`config.mk`:
```
export PLATFORM = asap7
export DESIGN_NAME = serial_addsub
export DESIGN_NICKNAME = d
export VERILOG_FILES = /design/src/rtl/serial_addsub.sv
export SDC_FILE = /design/constraint.sdc
export NUM_CORES = 1
export LEC_CHECK = 0
export BUFFER_PORTS_ARGS = -buffer_cell BUFx2_ASAP7_75t_R
export CAP_MARGIN = 10
export CORE_MARGIN = 1
export CORE_UTILIZATION = 56
export CORNER = TC
export DETAILED_ROUTE_END_ITERATION = 12
export GPL_TIMING_DRIVEN = 0
export HOLD_SLACK_MARGIN = 6.0
export PLACE_DENSITY = 0.81
export REMOVE_ABC_BUFFERS = 1
export SYNTH_ARGS = -nofsm -noshare
export SYNTH_HDL_FRONTEND = slang
export SYNTH_SLANG_ARGS = --single-unit
```
`constraint.sdc`:
```
# times in ps, capacitances in fF
create_clock -name clk -period 410 [get_ports clk]
set_input_delay 20.5 -clock clk [delete_from_list [all_inputs] [get_ports clk]]
set_output_delay 20.5 -clock clk [all_outputs]
set_load 2 [all_outputs]
```
`src/rtl/serial_addsub.sv`:
```
// rtl/serial_addsub.sv - multi-cycle slice-serial add/subtract with valid/ready handshakes
// Optional accumulate mode (A taken from last sum) under macro SERIAL_ADDSUB_ACCUM_EN.
module serial_addsub #(
  parameter int WIDTH = 8,
  parameter int SLICE = 2
) (
  input  logic             clk,
  input  logic             rst_n,
`ifdef SERIAL_ADDSUB_ACCUM_EN
  input  logic             acc,
`endif
  input  logic             in_valid,
  output logic             in_ready,
  input  logic [WIDTH-1:0] op_a,
  input  logic [WIDTH-1:0] op_b,
  input  logic             sub,
  output logic             out_valid,
  input  logic             out_ready,
  output logic [WIDTH-1:0] sum,
  output logic             carry_out,
  output logic             overflow,
  output logic             busy
);

  localparam int N  = WIDTH / SLICE;
  localparam int CW = (N > 1) ? $clog2(N) : 1;
  localparam logic [WIDTH-1:0] SL_MASK = {WIDTH{1'b1}} >> (WIDTH - SLICE);

  typedef enum logic [1:0] {IDLE, RUN, DONE} state_t;

  state_t            state_q, state_d;
  logic [WIDTH-1:0]  a_q, a_d, b_q, b_d, sum_q, sum_d;
  logic [CW-1:0]     cnt_q, cnt_d;
  logic              carry_q, carry_d, cout_q, cout_d, ovf_q, ovf_d;
  logic [31:0]       base;
  logic [WIDTH-1:0]  a_sh, b_sh, a_src;
  logic [SLICE-1:0]  a_sl, b_sl;
  logic [SLICE:0]    sl_res;
  logic              carry_into_msb;

`ifdef SERIAL_ADDSUB_ACCUM_EN
  assign a_src = acc ? sum_q : op_a;
`else
  assign a_src = op_a;
`endif

  always_comb begin
    base   = 32'(cnt_q) * 32'(SLICE);
    a_sh   = a_q >> base;
    b_sh   = b_q >> base;
    a_sl   = a_sh[SLICE-1:0];
    b_sl   = b_sh[SLICE-1:0];
    sl_res = {1'b0, a_sl} + {1'b0, b_sl} + {{SLICE{1'b0}}, carry_q};
    // Carry into a bit position is recovered as sum ^ a ^ b at that bit.
    carry_into_msb = a_sl[SLICE-1] ^ b_sl[SLICE-1] ^ sl_res[SLICE-1];
  end

  always_comb begin
    state_d = state_q;
    a_d     = a_q;
    b_d     = b_q;
    sum_d   = sum_q;
    cnt_d   = cnt_q;
    carry_d = carry_q;
    cout_d  = cout_q;
    ovf_d   = ovf_q;
    unique case (state_q)
      IDLE: begin
        if (in_valid) begin
          a_d     = a_src;
          b_d     = sub ? ~op_b : op_b;
          carry_d = sub;
          cnt_d   = '0;
          sum_d   = '0;
          state_d = RUN;
        end
      end
      RUN: begin
        sum_d   = (sum_q & ~(SL_MASK << base)) | (WIDTH'(sl_res[SLICE-1:0]) << base);
        carry_d = sl_res[SLICE];
        cnt_d   = cnt_q + 1'b1;
        if (cnt_q == CW'(N - 1)) begin
          cout_d  = sl_res[SLICE];
          ovf_d   = carry_into_msb ^ sl_res[SLICE];
          state_d = DONE;
        end
      end
      DONE: begin
        if (out_ready) state_d = IDLE;
      end
      default: state_d = IDLE;
    endcase
  end

  always_ff @(posedge clk or negedge rst_n) begin
    if (!rst_n) begin
      state_q <= IDLE;
      a_q     <= '0;
      b_q     <= '0;
      sum_q   <= '0;
      cnt_q   <= '0;
      carry_q <= 1'b0;
      cout_q  <= 1'b0;
      ovf_q   <= 1'b0;
    end else begin
      state_q <= state_d;
      a_q     <= a_d;
      b_q     <= b_d;
      sum_q   <= sum_d;
      cnt_q   <= cnt_d;
      carry_q <= carry_d;
      cout_q  <= cout_d;
      ovf_q   <= ovf_d;
    end
  end

  assign in_ready  = (state_q == IDLE);
  assign out_valid = (state_q == DONE);
  assign busy      = (state_q != IDLE);
  assign sum       = sum_q;
  assign carry_out = cout_q;
  assign overflow  = ovf_q;

endmodule

```
Yosys cells after proc, flatten, opt, wreduce, memory -nomap -nowiden
Cells that the tools add are included.
Widths: inputs -> output; s select.
{ "op_classes": {"n_addsub": 3, "multipliers": 0, "n_div": 0, "magnitude_cmp": 0, "eq_ne": 6, "n_shift": 4, "mux": 11, "bitwise_logic": 7, "n_reduce_logical": 7} }
{ "op_table": {"columns": ["cell", "n"], "rows": [
  ["$mux 8", 2],
  ["$not 8->8", 2],
  ["$pmux 8 s2", 1],
  ["$shr 8x3->2", 2],
  ["$and 8x8->8", 1],
  ["$mux 2", 4],
  ["$or 8x8->8", 1],
  ["$shl 2x3->8", 1],
  ["$shl 2x3->8 const A", 1],
  ["$pmux 2 s3", 1],
  ["$reduce_and 2->1", 3],
  ["$eq 2x2->1 const B", 2],
  ["$ne 2x2->1 const B", 2],
  ["$pmux 2 s2", 1],
  ["$reduce_bool 2->1", 2],
  ["$add 2x2->3", 1],
  ["$add 3x1->3", 1],
  ["$reduce_and 3->1", 1],
  ["$xor 1x1->1", 3],
  ["$add 2x1->2 const B", 1],
  ["$eq 2x1->1 const B", 1],
  ["$logic_not 2->1", 1],
  ["$ne 2x1->1 const B", 1],
  ["$pmux 1 s2", 1],
  ["$mux 1", 1]
]} }
{ "word_totals": {"reg_bits": 31, "latch_bits": 0, "ramBits": 0, "mem_bits_ro": 0, "output_inout_bits": 13, "memories": 0} }

Depth between registers and ports, before layout
Gate-level depths: netlist of run 1.
{ "depth": {"ltp_word": 6, "depth_mapped": 9} }

Least setup slack after synthesis of run 1
OpenSTA, ideal clock, no wires.
{ "synth_timing": {"path_type": "reg-to-reg", "start": "register cnt_q[1]", "end": "register sum_q[3], in the netlist sum[3]", "arrival_time_ps": 336.8, "t_required_ps": 381.5, "setup_slack_ps": 44.7, "stages_incl_launch_ff": 10, "period_less_slack_ps": 365.3, "cell_sequence": "DFFASRHQNx1 > BUFx3 > NAND2x1 > OA211x2 > AO21x1 > FAx1 > INVx1 > FAx1 > AND3x1 > AOI221x1"} }
{ "synth_via": {"elab_chain_len": 6} }
{ "synth_lines": {"columns": ["element", "line", "text"], "rows": [
  ["start, declared", "33", "logic [CW-1:0] cnt_q, cnt_d;"],
  ["start signal, assigned", "110", "cnt_q <= cnt_d;"],
  ["$shr 8x3->2, on equally long branches", "49, 50", null],
  ["$add 2x2->3", "53", "sl_res = {1'b0, a_sl} + {1'b0, b_sl} + {{SLICE{1'b0}}, carry_q};"],
  ["$add 3x1->3", "53", null],
  ["$shl 2x3->8", "79", "sum_d = (sum_q & ~(SL_MASK << base)) | (WIDTH'(sl_res[SLICE-1:0]) << base);"],
  ["$or 8x8->8 *", "79", null],
  ["$pmux 8 s2 *", "67", "unique case (state_q)"],
  ["end signal, assigned", "109", "sum_q <= sum_d;"],
  ["end, declared", "32", "logic [WIDTH-1:0] a_q, a_d, b_q, b_d, sum_q, sum_d;"]
]} }
Mark *: on every way between the ends. The rest lies on a longest branch, timed or not.
A chain may end at the register's enable or synchronous reset.

Worst setup path after layout of run 1
{ "layout_timing": {"start": "register cnt_q[1]", "end": "register sum_q[1], in the netlist sum[1]"} }
Same word-level chain as after synthesis.

==> results of run 1 <==
## registers in the layout, indices dropped and copies added (netlist names)
name / count
a_q: 8
b_q: 8
sum: 8
cnt_q: 2
state_q: 2
carry_out: 1
carry_q: 1
overflow: 1
## cell families after synthesis
group / synth area share [%]
flops: 46.1
buf+inv: 9.26
fa+ha+maj: 1.60
other cells: 0.171
xor+xnor: 5.66
compound gates: 20.1
simple gates: 17.2
## synth_stat cells
library cell   n
AND3x1         4
AOI221x1       6
NOR2x1        10
OR3x1          2
XNOR2x2        4
AND2x4         1
INVx2          2
FAx1           2
BUFx6f         4
AO21x1        20
AND2x2         9
AOI21x1        1
OA21x2        11
BUFx3          5
NAND2x2        2
DFFASRHQNx1   31
NAND2x1       19
OA211x2        4
XOR2x2         5
OAI22x1        3
BUFx2          2
TIEHIx1        1
OR4x1          1
INVx1         23
INVx3          1
## worst max-delay path: cells and delay by family (launching register included)
kind / cells / cell delay [ps]
buf+inv: 2 / 47
fa+ha+maj: 2 / 113
compound gates: 3 / 82
flops: 1 / 62
simple gates: 2 / 49
## area by class of cell
class	count	area share [%]
sequential	31	37.3
inverter	26	3.79
tap	48	4.44
clock buffer	6	1.39
timing repair buffer	53	12.8
tie	31	4.30
multi-input combinational	104	36.0
## placed cells by master (no fill, tap or decap)
cell and count:
INVx1 23, NAND2x1 19, BUFx2 56, NAND2x2 2
TIEHIx1 31, OA21x2 11, BUFx6f 2, OAI22x1 3
XOR2x2 5, OR3x1 2, AOI221x1 6, NOR2x1 10
FAx1 2, AOI21x1 1, OA211x2 4, AND2x4 1
INVx3 1, AND2x2 9, BUFx3 1, OR4x1 1
AO21x1 20, AND3x1 4, XNOR2x2 4, DFFASRHQNx1 31
INVx2 2
## metal layers
metal | vias to the layer above | part of all wire (%) | track usage (%)
M1 | 673 | - | -
M3 | 83 | 50 | 14.3
M7 | - | 0 | 0
M6 | 0 | 0 | 0
M2 | 888 | 34 | 14.1
M4 | 25 | 10 | 3.59
M5 | 0 | 6.0 | 3.54
## timing repair
| item | 4_1_cts | 5_1_grt |
|---|---|---|
| endpoints found under the setup margin | 3 | 3 |
| setup buffers | 2 | 1 |
| hold endpoints to repair | 40 | 0 |
| hold buffers | 17 | 0 |
| resized for setup | 0 | 0 |
## power by group through the flow
stage	Sequential, mW	Clock [mW]	Combinational, mW
2_1_floorplan	0.197	0	0.257
4_1_cts	0.193	0.0418	0.321
5_1_grt	0.191	0.0441	0.345
3_5_place_dp	0.203	0	0.305
6_report	0.187	0.0408	0.327
3_3_place_gp	0.202	0	0.301
## worst min-delay path by stage
stage                  end  startpoint  slack, ps
floorplan           a_q[0]       rst_n       -0.7
global placement    a_q[3]     op_a[3]         45
detailed placement  a_q[3]     op_a[3]         45
CTS                 b_q[6]     op_b[6]          9
global route        b_q[7]     op_b[7]          8
finish              b_q[7]     op_b[7]         10
==> metrics.md, run 1 <==
| Metric | Value |
|---|---|
| Pin count of the biggest net entering global routing | 32 |
| FF-to-FF End | sum[1] |
| Synth Register Bits | 31 |
| Maximum vdd drop | 0.00409 V |
| Sequential share of the synthesized area | 46.1% |
| Area growth syn-to-layout | 23.5% |
| Synth warn | 1 |
| Final period util | 91.6% |
| Cell mode on critical path | FAx1 |
| WL M4 | 41 um |
| # fillers | 233 |
| Worst r2r src | cnt_q[1] |
| Pwr Density | 17600 nW/um^2 |
| Root Driver | BUFx2 |
| Total number of vias | 1669 |
| Post-route setup slack | 34.6 ps |
| H-tree depth | 2 |
| Dpl hpwl | 296 um |
| Avg Inst Size Synth | 0.147 sq um |
| Crit-path slowest cell | FAx1 |
| Status | completed |
| Placed cell area | 29.5 sq um |
| Die height | 8.75 um |
| Area of the multi-input gates | 11.4 sq um |
| Worst-Skew Late Latency | 49 ps |
| Core area | 43.4 sq um |
| Wire length per cell | 1.34 um |
| Nature of the critical path endpoint | flop |
| ANT cells | 0 |
| Drt initial violations | 26 |
| Switching share of power | 41.3% |
| Die X | 8.75 um |
| Port Buf Inserts | 33 |
| CP required | 437 ps |
| Synthesized cell area | 25.5 sq um |
| Layout Cells excl Fill | 299 |
| Cell leakage power | 19.4 nW |
| Switching Power | 229 uW |
| Slew @ Worst Pin | 222 ps |
| Internal power | 326 uW |
| Routability cong. | 0.482 |
| Vias per cell | 5.58 |
| Pins Over Slew Limit | 0 |
| Design area | 31.5 sq um |
| Routed Antenna Nets | 0 |
| Cell taking the most area after synthesis | DFFASRHQNx1 |
| DRT M2 WL | 136 um |
| Place WS | -28.1 ps |
| Routed WL | 400 um |
| First-pass GRT wire length | 708 um |
| CP arrival | 403 ps |
| FF+latch area | 11.8 sq um |
| DRC | 0 |
| Clock skew | 4.53 ps |
| Placed cells | 273 |
| Fmax | 2.66 GHz |
| Cts bufs inserted | 5 |
| Worst Path Max Fanout | 12 |
| RSZ-0062 raised after global routing | false |
| Finished Core Util | 72.6% |
| Vias in the first global route | 1629 |
| Initial core utilization | 58.8% |
| Num rows | 24 |
| Crit path from | cnt_q[1] |
| Share of layout cells above drive strength 1 | 39.0% |
| Remaining global-route overflow | 0 |
| Hold Crit Depth | 4 |
| Logic pwr share | 58.9% |
| Power, Total | 555 uW |
| Setup violations, final | 0 |
| Hold crit path type | in2reg |
| FF-to-FF path depth | 9 |
| Area contributors post-synth | DFFASRHQNx1, AO21x1, NAND2x1 |
| Worst hold slack | 10.5 ps |
| Period minus WS final | 375 ps |
| R2R Setup Slk | 35 ps |
| Crit Path Category | reg2reg |
| Final hold viol count | 0 |
| M3 WL post-DR | 198 um |
| Clk sink count | 31 |
| Num ports | 34 |
| Final #Nets | 275 |
| Relative slew slack | 30.7% |
| Max_cap viols | 0 |
| CTS tree | built |
| Router iterations before antenna repair | 2 |
| Critical Path Sink | sum[1] |
| Startpoint Class | flop |
| Slowest stage delay, CP | 79 ps |
| Tot GR Track Use | 7.23% |
| TNS Setup | 0 ps |
| Clock Power Share | 7.3% |
| Power share of the sequential group | 33.7% |
| Crit-path cells | BUFx6f, NAND2x1, OA211x2, AO21x1, FAx1, INVx1, FAx1, AND3x1, AOI221x1 |
| Synth cell types | 25 |
| Die area | 76.5 sq um |
| Synth top area share | 46.1% |
| Clock-pin transition on the worst setup and hold timing paths | 26 ps |
| Clock buffer depth | 2 |
| Gate count of the mapped netlist | 173 |
Note: power is estimated with default switching activity, not from simulation.
==> run 2, diff against run 1 <==
--- a/config.mk
+++ b/config.mk
@@ -12,8 +12,8 @@
 export CORNER = TC
 export DETAILED_ROUTE_END_ITERATION = 12
 export GPL_TIMING_DRIVEN = 0
-export HOLD_SLACK_MARGIN = 6.0
 export PLACE_DENSITY = 0.81
+export RECOVER_POWER = 50
 export REMOVE_ABC_BUFFERS = 1
 export SYNTH_ARGS = -nofsm -noshare
 export SYNTH_HDL_FRONTEND = slang
==> run 2 against run 1 <==
- fmax about the same
- cell count decreased by 3.7%
- critical path depth did not move
- flip-flop and latch count unchanged
- via count is 3.4% lower
- power fell by 0.25%
- register-to-register slack about the same
- clock power increased by 1%
- wire length is 1.0% lower
- combinational power is essentially flat
- non-clock buffer count down 11
- critical path type unchanged
- critical endpoint unchanged
- largest power group unchanged
==> metrics.md, run 2 (synthesized netlist as in run 1, its figures left out) <==
| Metric | Value |
|---|---|
| Status | completed |
| Slowest stage delay, CP | 78 ps |
| Clock buffer depth | 2 |
| Total number of vias | 1612 |
| Initial core utilization | 58.8% |
| Pin count of the biggest net entering global routing | 32 |
| Drt initial violations | 31 |
| Worst Path Max Fanout | 12 |
| Core area | 43.4 sq um |
| Remaining global-route overflow | 0 |
| Worst r2r src | cnt_q[1] |
| Placed cells | 273 |
| Finished Core Util | 70.8% |
| Vias in the first global route | 1619 |
| Hold Crit Depth | 3 |
| Maximum vdd drop | 0.00407 V |
| Root Driver | BUFx2 |
| Router iterations before antenna repair | 2 |
| Layout Cells excl Fill | 288 |
| Hold crit path type | in2reg |
| Placed cell area | 29.5 sq um |
| Fmax | 2.67 GHz |
| Dpl hpwl | 296 um |
| Max_cap viols | 0 |
| R2R Setup Slk | 35 ps |
| Final hold viol count | 0 |
| Cell mode on critical path | FAx1 |
| Die height | 8.75 um |
| Relative slew slack | 30.7% |
| Final period util | 91.5% |
| Final #Nets | 264 |
| Die area | 76.5 sq um |
| Startpoint Class | flop |
| Crit-path slowest cell | FAx1 |
| CP bufs+invs | 2 |
| Wire length per cell | 1.38 um |
| Routability cong. | 0.482 |
| First-pass GRT wire length | 699 um |
| Crit Path Category | reg2reg |
| Num rows | 24 |
| Clock skew | 4.48 ps |
| Hold endpoint | a_q[1] |
| Setup violations, final | 0 |
| ANT cells | 0 |
| Crit-path cells | BUFx6f, NAND2x1, OA211x2, AO21x1, FAx1, INVx1, FAx1, AND3x1, AOI221x1 |
| Clock-pin transition on the worst setup and hold timing paths | 26 ps |
| Share of layout cells above drive strength 1 | 36.3% |
| Cell leakage power | 18.7 nW |
| Pins Over Slew Limit | 0 |
| CP required | 438 ps |
| Most frequent cells in the layout | BUFx2, DFFASRHQNx1, TIEHIx1 |
| Num ports | 34 |
| Area growth syn-to-layout | 20.4% |
| RSZ-0062 raised after global routing | false |
| CTS resizes | 0 |
| CP delay by family, top | adder cells |
| TNS Setup | 0 ps |
| FF-to-FF End | sum[1] |
| Hold Startpoint | op_a[1] |
| Routed Antenna Nets | 0 |
| Vias per cell | 5.60 |
| Nature of the critical path endpoint | flop |
| Clk sink count | 31 |
| CP arrival | 403 ps |
| Routed WL | 396 um |
| CTS tree | built |
| Cts bufs inserted | 5 |
| Power, Total | 554 uW |
| H-tree depth | 2 |
| Tot GR Track Use | 7.14% |
| FF-to-FF path depth | 9 |
| Port Buf Inserts | 33 |
| # fillers | 242 |
| Slew @ Worst Pin | 222 ps |
| Pwr Density | 18000 nW/um^2 |
| Worst-Skew Late Latency | 49 ps |
| Design area | 30.7 sq um |
| Die X | 8.75 um |
| Most common cell after layout, fill and taps aside | BUFx2 |
| Period minus WS final | 375 ps |
| DRC | 0 |
==> run 2: changes by cell type in the layout (fill, tap and decap cells not counted), sizes merged <==
cell | previous run | this run
BUF | 59 | 48
==> run 2: layout make-up <==
| class | count | area (sq um) | share of cell area (%) |
|---|---|---|---|
| tie cells | 31 | 1.36 | 4.41 |
| clock buffers | 6 | 0.437 | 1.42 |
| flip-flops and latches | 31 | 11.8 | 38.3 |
| inverters | 26 | 1.20 | 3.89 |
| multi-input cells | 104 | 11.4 | 37.0 |
| repair buffers | 42 | 3.22 | 10.5 |
| well taps | 48 | 1.40 | 4.56 |
==> run 2: worst reg2reg max path, stage by stage (launching register included) <==
cell and delay (ps):
DFFASRHQNx1 62, BUFx6f 27, NAND2x1 11, OA211x2 35, AO21x1 29, FAx1 34
INVx1 20, FAx1 78, AND3x1 40, AOI221x1 19
==> run 2: per-stage QoR <==
step                      hold slack, ps  setup slack (ps)
after floorplan                   -0.663              13.4
after global placement              45.1             -25.8
after detailed placement            45.3             -28.1
after CTS                           3.26              3.38
after global routing               0.536              20.1
final                               3.97              34.8
==> run 2: metal layers <==
layer / up-vias / track usage, % / routed length [um]
M1: 651 / - / -
M5: 0 / 3.65 / 26
M7: - / 0 / 0
M6: 0 / 0 / 0
M3: 73 / 14.2 / 196
M2: 865 / 13.9 / 133
M4: 23 / 3.49 / 40
==> run 2: worst max path at each step <==
stage / to / from / cells after the start / slack (ps)
final: sum[1] / cnt_q[1] / 9 / 35
after global routing: sum[1] / cnt_q[1] / 9 / 20
after CTS: sum[1] / cnt_q[1] / 8 / 3
after detailed placement: sum[1] / cnt_q[1] / 7 / -28
after global placement: sum[3] / cnt_q[1] / 8 / -26
after floorplan: sum[3] / cnt_q[1] / 8 / 13
==> run 2: what timing repair did <==
item,4_1_cts,5_1_grt
setup buffers,2,1
gates cloned,0,0
hold buffers,6,0
setup endpoints to repair,3,3
hold endpoints to repair,36,0
==> run 2: report_power, final <==
| group | total, mW | switching (mW) | internal (mW) | leakage, nW |
|---|---|---|---|---|
| logic | 0.325 | 0.169 | 0.156 | 12.8 |
| clock network | 0.0412 | 0.0264 | 0.0148 | 0.409 |
| registers | 0.187 | 0.0336 | 0.154 | 5.46 |
| total | 0.554 | 0.229 | 0.325 | 18.7 |
==> run 3, diff against run 2 <==
--- a/config.mk
+++ b/config.mk
@@ -5,7 +5,7 @@
 export SDC_FILE = /design/constraint.sdc
 export NUM_CORES = 1
 export LEC_CHECK = 0
-export BUFFER_PORTS_ARGS = -buffer_cell BUFx2_ASAP7_75t_R
+export BUFFER_PORTS_ARGS = -buffer_cell BUFx4_ASAP7_75t_R
 export CAP_MARGIN = 10
 export CORE_MARGIN = 1
 export CORE_UTILIZATION = 56
==> run 3 against run 2 <==
- clock skew is 0.53 ps lower
- first-iteration DRC count is 19% higher
- fmax is 0.79% lower
- largest power group unchanged
- core utilization is 2.4 points higher
- critical endpoint is now sum[5]
- register-to-register slack worse by 3 ps
- flip-flop and latch count stayed put
- clock power is 1% higher
==> metrics.md, run 3 (synthesized netlist as in run 1, its figures left out) <==
| Metric | Value |
|---|---|
| CTS tree | built |
| Final period util | 92.2% |
| Nature of the critical path endpoint | flop |
| Port Buf Inserts | 33 |
| Dpl hpwl | 319 um |
| TNS Setup | 0 ps |
| Pin count of the biggest net entering global routing | 32 |
| Clock skew | 3.95 ps |
| Period minus WS final | 378 ps |
| Root Driver | BUFx2 |
| RSZ-0062 raised after global routing | false |
| Cell leakage power | 20.5 nW |
| Slew @ Worst Pin | 222 ps |
| Remaining global-route overflow | 0 |
| Maximum vdd drop | 0.00449 V |
| Switching share of power | 40.8% |
| Die X | 8.75 um |
| Crit-path cells | BUFx6f, NAND2x1, OA211x2, AO21x1, FAx1, INVx1, FAx1, AND3x1, AOI221x1 |
| CP arrival | 405 ps |
| FF+latch area | 11.8 sq um |
| Most frequent cells in the layout | BUFx4, DFFASRHQNx1, TIEHIx1 |
| Routed WL | 424 um |
| Max_cap viols | 0 |
| Die area | 76.5 sq um |
| Most common cell after layout, fill and taps aside | BUFx4 |
| Wire length per cell | 1.47 um |
| Cell mode on critical path | FAx1 |
| Tot GR Track Use | 7.33% |
| Pins Over Slew Limit | 0 |
| Switching Power | 233 uW |
| CP delay by family, top | adder cells |
| Startpoint Class | flop |
| Drt initial violations | 37 |
| Final hold viol count | 0 |
| DRC | 0 |
| Power, Total | 570 uW |
| Crit Path Category | reg2reg |
| Share of layout cells above drive strength 1 | 36.5% |
| Fmax | 2.64 GHz |
| Final #Nets | 265 |
| CP required | 437 ps |
| Place WS | -27.7 ps |
| ANT cells | 0 |
| Worst Path Max Fanout | 12 |
| Cts bufs inserted | 5 |
| H-tree depth | 2 |
| Routability cong. | 0.485 |
| Post-route setup slack | 31.9 ps |
| Slowest stage delay, CP | 79 ps |
| Clock-pin transition on the worst setup and hold timing paths | 26 ps |
| Initial core utilization | 58.8% |
| Worst-Skew Late Latency | 49 ps |
| Setup violations, final | 0 |
| Clk sink count | 31 |
| Vias per cell | 5.76 |
| Crit-path slowest cell | FAx1 |
| Clock buffer depth | 2 |
| Num ports | 34 |
| Num rows | 24 |
| Power share of the sequential group | 33.0% |
| Total number of vias | 1664 |
| CP bufs+invs | 2 |
| Die height | 8.75 um |
| Hold crit path type | in2reg |
| First-pass GRT wire length | 725 um |
| Internal power | 338 uW |
| Finished Core Util | 73.2% |
| Crit path from | cnt_q[1] |
| Clock Power Share | 7.3% |
| Routed Antenna Nets | 0 |
| Vias in the first global route | 1675 |
| Logic pwr share | 59.8% |
| # fillers | 239 |
| Area of the multi-input gates | 11.4 sq um |
| Hold Startpoint | out_ready |
| Status | completed |
| Pwr Density | 18000 nW/um^2 |
| Worst r2r src | cnt_q[1] |
| Relative slew slack | 30.6% |
| Area growth syn-to-layout | 24.5% |
| Core area | 43.4 sq um |
| Router iterations before antenna repair | 3 |
[run 3: changes by cell type in the layout (fill, tap and decap cells not counted)]
cell / before / now
BUFx4: 0 / 33
BUFx2: 45 / 13
[run 3: path summary, 6_finish.rpt]
check | end | slack [ps] | depth (start not counted)
max in group asynchronous | a_q[1] | 352 | 3
min in group asynchronous | overflow | 29 | 3
min reg2reg | sum[7] | 57 | 1
max | sum[5] | 32 | 9
max reg2reg | sum[5] | 32 | 9
min | state_q[1] | 12 | 4
[run 3: layout make-up]
cell class / count / area share, %
sequential: 31 / 37.0
multi-input combinational: 104 / 35.8
timing repair buffer: 43 / 13.4
tap: 48 / 4.41
tie: 31 / 4.27
inverter: 26 / 3.76
clock buffer: 6 / 1.38
[run 3: power by group through the flow]
stage | Combinational [mW] | Sequential [mW] | Clock [mW]
after floorplan | 0.257 | 0.197 | 0
after detailed placement | 0.318 | 0.204 | 0
after CTS | 0.334 | 0.193 | 0.0419
after global placement | 0.313 | 0.202 | 0
after global routing | 0.357 | 0.191 | 0.0446
final | 0.341 | 0.188 | 0.0416
[run 3: timing repair]
item / 4_1_cts / 5_1_grt
hold buffers: 7 / 0
resized for setup: 0 / 0
setup buffers: 2 / 1
hold endpoints to repair: 36 / 0
setup endpoints to repair: 3 / 3
[run 3: routing by layer]
metal / wire, um / up-vias / global-route usage, % / share of wire, %
M1: - / 653 / - / -
M2: 152 / 913 / 13.8 / 36
M3: 217 / 76 / 15.8 / 51
M4: 31 / 22 / 2.90 / 7.3
M5: 22 / 0 / 3.25 / 5.2
M6: 0 / 0 / 0 / 0
M7: 0 / - / 0 / 0
[run 3: worst register-to-register path: cells and delay by family (launching register included)]
family / cells / stage delay [ps]
AO/OA/AOI/OAI: 3 / 83
adder cells (fa/ha/maj): 2 / 113
buffers and inverters: 2 / 47
flip-flops: 1 / 64
AND/OR/NAND/NOR: 2 / 52
[run 3: stage by stage]
step	instance area, sq um	hold WS [ps]	std cells
floorplan	25.7	-0.663	192
global placement	30.4	37.3	273
detailed placement	30.4	38.0	273
CTS	31.6	10.9	288
global route	31.8	8.58	289
finish	31.8	12.3	289
